### src/rtl/serial_adder_defs.vh
// Shared FSM state encodings for serial_adder.
`ifndef SERIAL_ADDER_DEFS_VH
`define SERIAL_ADDER_DEFS_VH

localparam logic [1:0] ST_IDLE = 2'd0;
localparam logic [1:0] ST_RUN  = 2'd1;
localparam logic [1:0] ST_DONE = 2'd2;

`endif

### src/rtl/serial_adder_pkg.sv
// Common constants and helpers for the bit-serial adder.
package serial_adder_pkg;

  // Default operand width.
  localparam int DEFAULT_WIDTH = 8;

  // The bit counter must reach WIDTH itself, so it needs one bit more than
  // clog2(WIDTH).
  function automatic int cnt_width(input int width);
    return $clog2(width) + 1;
  endfunction

endpackage

### src/rtl/serial_adder_full_adder.sv
// One-bit full adder built from two half adders and an OR gate.

module halfadder_struct (
  input  logic a,
  input  logic b,
  output logic sum,
  output logic carry
);

  xor u_xor (sum, a, b);
  and u_and (carry, a, b);

endmodule

module full_adder (
  input  logic a,
  input  logic b,
  input  logic cin,
  output logic sum,
  output logic cout
);

  logic s0;
  logic c0;
  logic c1;

  halfadder_struct u_ha0 (
    .a     (a),
    .b     (b),
    .sum   (s0),
    .carry (c0)
  );

  halfadder_struct u_ha1 (
    .a     (s0),
    .b     (cin),
    .sum   (sum),
    .carry (c1)
  );

  or u_or (cout, c0, c1);

endmodule

### src/rtl/serial_adder.sv
// Bit-serial adder: one result bit per clock, LSB first, WIDTH cycles per add.
// All outputs come straight from flops.
module serial_adder
  import serial_adder_pkg::*;
#(
  parameter int WIDTH = DEFAULT_WIDTH
) (
  input  logic             clk,
  input  logic             rst,
  input  logic             start,
  input  logic [WIDTH-1:0] a,
  input  logic [WIDTH-1:0] b,
  output logic             busy,
  output logic             done,
  output logic [WIDTH-1:0] sum,
  output logic             carry
);

  `include "serial_adder_defs.vh"

  localparam int CW = cnt_width(WIDTH);
  localparam logic [CW-1:0] LAST_CNT = CW'(WIDTH - 1);
  localparam logic [CW-1:0] CNT_ONE  = CW'(1);

  logic [1:0]       state;
  logic [1:0]       state_next;
  logic [WIDTH-1:0] a_sr;
  logic [WIDTH-1:0] b_sr;
  logic [WIDTH-1:0] sum_sr;
  logic             carry_ff;
  logic [CW-1:0]    cnt;
  logic             fa_sum;
  logic             fa_cout;
  logic             last_bit;

  assign last_bit = (cnt == LAST_CNT);

  full_adder u_fa (
    .a    (a_sr[0]),
    .b    (b_sr[0]),
    .cin  (carry_ff),
    .sum  (fa_sum),
    .cout (fa_cout)
  );

  // Next-state decode: start only matters in IDLE, DONE always returns to IDLE.
  always_comb begin
    state_next = state;
    case (state)
      ST_IDLE: begin
        if (start) begin
          state_next = ST_RUN;
        end else begin
          state_next = ST_IDLE;
        end
      end
      ST_RUN: begin
        if (last_bit) begin
          state_next = ST_DONE;
        end else begin
          state_next = ST_RUN;
        end
      end
      ST_DONE: state_next = ST_IDLE;
      default: state_next = ST_IDLE;
    endcase
  end

  // State and status flags; busy spans the whole operation up to and
  // including the cycle in which done is shown.
  always_ff @(posedge clk) begin
    if (rst) begin
      state <= ST_IDLE;
      busy  <= 1'b0;
      done  <= 1'b0;
    end else begin
      state <= state_next;
      busy  <= (state_next != ST_IDLE) || (state == ST_DONE);
      done  <= (state == ST_DONE);
    end
  end

  // Operand capture, serial shifting, counting and result write-back.
  always_ff @(posedge clk) begin
    if (rst) begin
      a_sr     <= {WIDTH{1'b0}};
      b_sr     <= {WIDTH{1'b0}};
      sum_sr   <= {WIDTH{1'b0}};
      carry_ff <= 1'b0;
      cnt      <= {CW{1'b0}};
      sum      <= {WIDTH{1'b0}};
      carry    <= 1'b0;
    end else begin
      case (state)
        ST_IDLE: begin
          if (start) begin
            a_sr     <= a;
            b_sr     <= b;
            sum_sr   <= {WIDTH{1'b0}};
            carry_ff <= 1'b0;
            cnt      <= {CW{1'b0}};
          end
        end
        ST_RUN: begin
          a_sr     <= {1'b0, a_sr[WIDTH-1:1]};
          b_sr     <= {1'b0, b_sr[WIDTH-1:1]};
          sum_sr   <= {fa_sum, sum_sr[WIDTH-1:1]};
          carry_ff <= fa_cout;
          cnt      <= cnt + CNT_ONE;
          // Publish on the final bit so sum/carry hold through the next RUN.
          if (last_bit) begin
            sum   <= {fa_sum, sum_sr[WIDTH-1:1]};
            carry <= fa_cout;
          end
        end
        default: begin
        end
      endcase
    end
  end

endmodule

### config.mk
export PLATFORM = asap7
export DESIGN_NAME = serial_adder
export DESIGN_NICKNAME = d
export VERILOG_FILES = /design/src/rtl/serial_adder_pkg.sv /design/src/rtl/serial_adder_full_adder.sv /design/src/rtl/serial_adder.sv
export VERILOG_INCLUDE_DIRS = /design/src /design/src/rtl
export SDC_FILE = /design/constraint.sdc
export NUM_CORES = 1
export LEC_CHECK = 0
export ABC_AREA = 1
export BUFFER_PORTS_ARGS = -buffer_cell BUFx2_ASAP7_75t_R
export CORE_AREA = 1 1 9 9.2
export CORNER = TC
export CTS_CLUSTER_DIAMETER = 5
export DETAILED_ROUTE_END_ITERATION = 10
export DIE_AREA = 0 0 10 10.2
export GPL_TIMING_DRIVEN = 0
export HOLD_SLACK_MARGIN = 2.0
export PLACE_DENSITY = 0.7
export SLEW_MARGIN = 10
export SYNTH_ARGS = -nofsm -noshare
export SYNTH_HDL_FRONTEND = slang
export SYNTH_SLANG_ARGS = --single-unit
### constraint.sdc
# times in ps, capacitances in fF
create_clock -name clk -period 370 [get_ports clk]
set_clock_uncertainty 20 [all_clocks]
set_input_delay 74 -clock clk [delete_from_list [all_inputs] [get_ports clk]]
set_output_delay 74 -clock clk [all_outputs]
set_load 2 [all_outputs]
==> run metrics, run 1 <==
status complete, no violations; clock root buffer BUFx2; htree depth 2; setup bufs post-CTS 0; Yosys reg bits 41; row count 30; Final Worst Setup Slack 112.5 ps; Rel. slew slack 0.6845; TritonCTS Buffers 5; Hold/Removal Path Class input port to register; ANT cells 0; cell area power density 6959 nW/um^2; Mapped Nets 255; FILL cells 343; Area Overhead vs Synth 14.68%; DR iter-0 viols 14; GR Util M3 0.1282; period utilization 0.6960; Max clock buf depth 2; placed insts 324; Placement Setup Slack 112.1 ps; setup TNS after final layout 0 ps; Top Usage Layer GRT M2; global-route usage over all layers 0.06463; Final GP Congestion 0.5090; adder-cell share of the synthesized area 0.006673; M2 Usage GRT 0.1375; Final setup violation count 0; Seq/Total Area, Yosys 0.3908; drt first pass iters 4; Ys Warns 1; post-synthesis xor/xnor area fraction 0.005243; Die H 10.20 microns; Simple-Gate Fraction of Synth Area 0.2169; Setup crit start kind register; Finished Layout Cells 332; CTS resizes 0; Max FO, Critical Path 10; Pleak 0.02854 uW; Slew Viols, Final 0; Final Critical Period 257.5 ps; # DRC 0; TritonCTS clock tree built; Syn Std Cell Area 30.59 sq um; Cell variety after synth 21; Final Hold Fails 0; critical path class register to register; max-capacitance violation count 0; Vias 1892; share of cells above drive strength 1 0.2684; die area 102.0 sq um; Max Fclk 3883 MHz; CP arrival 278 ps; Avg Cell Area, Syn 0.1302 sq um; clk sink count 41; largest net degree at the start of global routing 13; I/O pin cnt 30; VDD IR max 0.001538 V; Final Total Pwr 244.1 uW; gr ovfl total 0; largest family of logic cells by synthesized area compound AO/OA/AOI/OAI gates; vias in the first global route 1920; hold_buf cts 0; Mapped Cells 235; final-stage net count 291; Critical Path RT 391 ps; M4 GRT Util 0.02604; Starting Density 0.4757; Worst setup EP type register; worst-margin pin slew 100.9 ps; IO Port Bufs 29; first-pass GRT wire length 829 microns; Core Region 64.30 sq um; unrepaired setup endpoints after global routing false; Clk Latency, worst-skew pair 55 ps; chip width 10 microns; Routed WL 479 microns; Reg clk slew, reported paths 39 ps; WL per Instance 1.443 microns; DRT antenna net count 0; DR vias/cell 5.699; Hold WS 15.81 ps; Compound-Gate Fraction of Synth Area 0.2731; dpl hpwl 357.4 microns
-- final timing paths --
| check | startpoint | end | slack [ps] | cells after the start |
|---|---|---|---|---|
| setup / recovery | state[1] | b_sr[2] | 112 | 7 |
| hold / removal | a[6] | a_sr[6] | 16 | 3 |
| setup reg to reg | state[1] | b_sr[2] | 112 | 7 |
| hold reg to reg | sum[2] | sum[2] | 42 | 3 |
-- area by class of cell --
type / instances / area [sq um] / area share
Multi-Input combinational cell: 136 / 15.35 / 0.4377
Clock buffer: 7 / 0.5540 / 0.01579
Inverter: 43 / 1.881 / 0.05362
Sequential cell: 41 / 11.96 / 0.3408
Tap cell: 60 / 1.750 / 0.04988
Buffer: 15 / 1.400 / 0.03990
Clock inverter: 1 / 0.07290 / 0.002078
Timing Repair Buffer: 29 / 2.114 / 0.06027
-- worst max-delay path: stages (launching register included) --
cell,delay (ps)
DFFHQNx1,68
INVx1,29
NOR2x2,31
NOR2x2,17
BUFx6f,28
BUFx12f,24
NAND2x1,11
AOI21x1,12
-- report_power, final --
group / switching [uW] / internal (uW)
Combinational: 25.6 / 15.9
Clock: 43.5 / 22.4
Sequential: 1.59 / 135
Total: 70.7 / 173
-- synthesized netlist by cell type, drive strengths merged --
library cell   n  area (sq um)
AND3           4        0.3499
DFFHQN        41         11.96
AOI22         21         3.062
AND2          15         1.312
NOR2          16         1.516
OR3            2        0.1750
FA             1        0.2041
INV           43         1.881
AOI21         28         3.266
NAND2         21         1.837
NAND3          9         1.443
OA21           3        0.3062
AOI211         1        0.1750
XOR2           1        0.1604
AO21           3        0.2624
OAI21         11         1.283
BUF           15         1.400
-- per-stage QoR --
step / cell area [sq um] / util
2_1_floorplan: 30.59 / -
3_3_place_gp: 34.45 / 0.5358
4_1_cts: 35.08 / 0.5456
5_1_grt: 35.08 / 0.5456
3_5_place_dp: 34.45 / 0.5358
6_report: 35.08 / 0.5456
-- cells by family (layout without fill, tap and decap cells) --
kind of cell	Yosys count	after routing
AO/OA/AOI/OAI	67	67
AND/OR/NAND/NOR	67	67
buffers and inverters	58	95
flip-flops	41	41
adder cells (fa/ha/maj)	1	1
XOR/XNOR	1	1
-- layout by cell type, fill, tap and decap left out --
master | Yosys | layout
DFFHQNx1 | 41 | 41
BUFx3 | 3 | 3
INVx3 | 0 | 1
AOI211x1 | 1 | 1
BUFx6f | 1 | 1
NOR2x1 | 14 | 14
AO21x1 | 3 | 3
INVx1 | 43 | 43
AOI21x1 | 28 | 28
AND2x2 | 15 | 15
OAI21x1 | 11 | 11
NOR2x2 | 2 | 2
NAND2x1 | 21 | 21
XOR2x2 | 1 | 1
BUFx2 | 10 | 45
OA21x2 | 3 | 3
FAx1 | 1 | 1
AOI22x1 | 21 | 21
BUFx4f | 0 | 1
AND3x1 | 4 | 4
BUFx12f | 1 | 1
OR3x1 | 2 | 2
NAND3x1 | 9 | 9
-- registers in the layout (all words and copies together), names as in the netlist, 2 cells and up --
name,cells
a_sr,8
b_sr,8
cnt,4
state,2
sum,8
sum_sr,7
-- routing by layer --
layer | part of all wire | up-vias | wire, microns
M6 | 0 | 0 | 0
M2 | 0.41 | 991 | 196
M4 | 0.065 | 18 | 31
M3 | 0.49 | 63 | 237
M5 | 0.029 | 0 | 14
M1 | - | 820 | -
M7 | 0 | - | 0
Power figures use the tool's default switching activity.
==> run 2: changes to the inputs <==
clock period = 260 ps   (was 370 ps; I/O delays follow)
==> run metrics, run 2 (same netlist as run 1, synthesis figures left out) <==
TritonCTS clock tree built; chip width 10 microns; M2 WL 196 microns; # DRC 0; DR vias/cell 5.715; Routed WL 480 microns; htree depth 2; Vias 1926; clock root buffer BUFx2; routed wl M4 32 microns; period utilization 0.9590; CP arrival 270 ps; Sequential Area 11.96 sq um; multi-input logic area 15.35 sq um; ANT cells 0; Die H 10.20 microns; CP max stage cell DFFHQNx1; dpl hpwl 357.4 microns; Critical Path Max Stage Delay 63 ps; Max Fclk 4010 MHz; Critical Path RT 281 ps; VDD IR max 0.002190 V; status complete, no violations; commonest non-fill, non-tap cells in the layout 48 x BUFx2, 43 x INVx1, 41 x DFFHQNx1; worst-margin pin slew 100.6 ps; Hold WS 5.705 ps; unrepaired setup endpoints after global routing false; Worst setup EP type register; setup TNS after final layout 0 ps; Reg clk slew, reported paths 39 ps; Final setup violation count 0; Core Region 64.30 sq um; row count 30; Area Overhead vs Synth 15.97%; design area 35.47 sq um; gr ovfl total 0; Top delay family on crit path buffers and inverters; CTS resizes 0; die area 102.0 sq um; Setup crit start kind register; Pleak 0.02917 uW; WL per Instance 1.424 microns; Final Critical Period 249.3 ps; global-route usage over all layers 0.06463; Cell Chain, Critical Path INVx1, NOR2x2, NOR2x2, BUFx6f, BUFx12f, NAND2x1, AOI21x1; first-pass GRT wire length 829 microns; drt first pass iters 4; Final GP Congestion 0.5090; Hold/Removal Path Class input port to register; max-capacitance violation count 0; Rel. slew slack 0.6856; Slew Viols, Final 0; Starting Density 0.4757; WP buf/inv 3; DR iter-0 viols 16; Max FO, Critical Path 10; share of cells above drive strength 1 0.2816; Max clock buf depth 2; clk sink count 41; DRT antenna net count 0; TritonCTS Buffers 5; vias in the first global route 1920; I/O pin cnt 30; Clk Latency, worst-skew pair 55 ps; critical path class register to register; final-stage net count 296; FILL cells 347; Largest regs a_sr x8, b_sr x8, sum x8; most common cell after layout, fill and taps aside BUFx2; cell area power density 9813 nW/um^2; Final Hold Fails 0; wire length on M3 236 microns; DP Area 34.45 sq um; crit-path most repeated cell NOR2x2; largest net degree at the start of global routing 13; IO Port Bufs 29
[run 2: what timing repair did]
action	in CTS	in global routing
hold endpoints to repair	1	2
setup endpoints to repair	0	16
hold buffers	1	2
setup buffers	0	2
[run 2: final cells by class]
| class | instances | area share |
|---|---|---|
| multi-input cells | 136 | 0.4328 |
| flip-flops and latches | 41 | 0.3370 |
| repair buffers | 34 | 0.07069 |
| inverters | 43 | 0.05302 |
| well taps | 60 | 0.04932 |
| plain buffers | 15 | 0.03946 |
| clock buffers | 7 | 0.01562 |
| clock inverters | 1 | 0.002055 |
[run 2: metal layers]
metal	global-route usage	share of wire
M7	0	0
M6	0	0
M5	0.02314	0.029
M4	0.02604	0.067
M3	0.1282	0.49
M2	0.1375	0.41
[run 2: stage by stage]
step                setup slack [ps]  power [uW]  instances  utilization
floorplan                      22.21       252.0        235            -
global placement               9.760       262.0        324       0.5358
detailed placement             7.913       262.1        324       0.5358
CTS                            2.792       349.2        333       0.5467
global route                  0.9793       358.7        337       0.5517
finish                         10.65       348.1        337       0.5517
[run 2: final timing paths]
kind / startpoint / endpoint / cells after the start / slack (ps)
max reg2reg: state[1] / b_sr[2] / 7 / 11
min reg2reg: sum[2] / sum[2] / 3 / 42
max: state[1] / b_sr[2] / 7 / 11
min: rst / a_sr[6] / 4 / 6
[run 2: where the power goes]
part / internal [uW] / switching (uW) / total [uW]
clock: 31.9 / 62.0 / 93.9
combinational: 23.1 / 36.6 / 59.8
sequential: 192 / 2.26 / 194
total: 247 / 101 / 348
[run 2: worst reg2reg max path: stages, from the launching register on]
cell and delay (ps):
DFFHQNx1 63, INVx1 27, NOR2x2 31, NOR2x2 18, BUFx6f 28, BUFx12f 24, NAND2x1 12, AOI21x1 12
==> run 3: changes to the inputs <==
PLACE_DENSITY = 0.77   (was 0.7)
RECOVER_POWER = 100   (was not set)
==> run metrics, run 3 (same netlist as run 1, synthesis figures left out) <==
Core Region 64.30 sq um; Starting Density 0.4757; Final Critical Period 249.2 ps; row count 30; Final GP Congestion 0.4894; clock root buffer BUFx2; htree depth 2; chip width 10 microns; Reg-to-Reg Start state[1]; Final setup violation count 0; period utilization 0.9584; I/O pin cnt 30; VDD IR max 0.002775 V; Slew Viols, Final 0; drt first pass iters 2; most common cell after layout, fill and taps aside BUFx2; # DRC 0; critical path class register to register; die area 102.0 sq um; worst-margin pin slew 101.3 ps; TritonCTS clock tree built; Reg clk slew, reported paths 35 ps; share of cells above drive strength 1 0.2711; ANT cells 0; Routed WL 473 microns; commonest non-fill, non-tap cells in the layout 47 x BUFx2, 43 x INVx1, 41 x DFFHQNx1; max-capacitance violation count 0; TritonCTS Buffers 5; clk sink count 41; DRT antenna net count 0; cell area power density 9714 nW/um^2; CP max stage cell DFFHQNx1; DR vias/cell 5.766; DR iter-0 viols 28; largest net degree at the start of global routing 12; first-pass GRT wire length 801 microns; final-stage net count 293; Final Hold Fails 0; Clk Latency, worst-skew pair 53 ps; setup TNS after final layout 0 ps; CTS resizes 0; Rel. slew slack 0.6835; fin util 0.5467; global-route usage over all layers 0.06262; Cell Chain, Critical Path BUFx3, AND2x2, NOR2x2, BUFx6f, BUFx12f, NAND2x1, AOI21x1; Final Worst Setup Slack 10.81 ps; WP buf/inv 3; DP Area 34.45 sq um; Setup crit start kind register; Critical Path Max Stage Delay 64 ps; Placement Setup Slack 8.941 ps; Worst setup EP type register; Critical Path RT 278 ps; dpl hpwl 355.3 microns; Pleak 0.02871 uW; gr ovfl total 0; HP Start b[7]; Max FO, Critical Path 10; IO Port Bufs 29; design area 35.15 sq um; Top delay family on crit path buffers and inverters; Max clock buf depth 2; vias in the first global route 1888; Area Overhead vs Synth 14.92%; Worst setup startpoint state[1]; Hold/Removal Path Class input port to register; WL per Instance 1.420 microns; Max Fclk 4013 MHz; Largest regs a_sr x8, b_sr x8, sum x8; Die H 10.20 microns; CP arrival 267 ps; Vias 1920; status complete, no violations
==> run 3: cell count changes in the layout (fill, tap and decap cells not counted), sizes merged <==
cell and change:
BUF -3, INV -1
==> run 3: metrics by stage <==
step	power, uW	hold WS [ps]	instances
2_1_floorplan	252.0	40.59	235
3_3_place_gp	261.7	42.73	324
3_5_place_dp	261.9	43.02	324
4_1_cts	342.9	5.131	332
5_1_grt	349.8	3.112	333
6_report	341.5	6.484	333
==> run 3: cell type report <==
cell class	count	area, sq um
inverters	43	1.881
fillers	334	29.15
clock buffers	7	0.5540
flip-flops and latches	41	11.96
well taps	60	1.750
repair buffers	31	2.274
multi-input cells	136	15.35
plain buffers	15	1.385
==> run 3: report_power, final <==
group | total (uW) | internal, uW | switching (uW)
logic | 59.0 | 22.6 | 36.4
clock network | 87.8 | 30.4 | 57.4
registers | 195 | 192 | 2.27
==> run 3: timing repair <==
action	4_1_cts	5_1_grt
endpoints found under the hold margin	1	0
endpoints found under the setup margin	0	15
setup buffers	0	1
hold buffers	1	0
==> run 3: worst paths after layout <==
check / cells after the start / slack (ps) / end
max: 7 / 11 / b_sr[1]
min: 3 / 6 / b_sr[7]
max reg2reg: 7 / 11 / b_sr[1]
min reg2reg: 3 / 42 / sum[0]
==> run 3: tightest hold or removal path: cells and delay by family <==
family,cells,cell delay [ps]
AO/OA/AOI/OAI,1,17
AND/OR/NAND/NOR,1,15
buffers and inverters,1,15
==> run 3: per-layer routing <==
layer | GRT usage | vias up | wire length, microns
M2 | 0.1279 | 1013 | 186
M1 | - | 823 | -
M5 | 0.02356 | 0 | 21
M6 | 0 | 0 | 0
M7 | 0 | - | 0
M4 | 0.02684 | 21 | 34
M3 | 0.1266 | 63 | 231
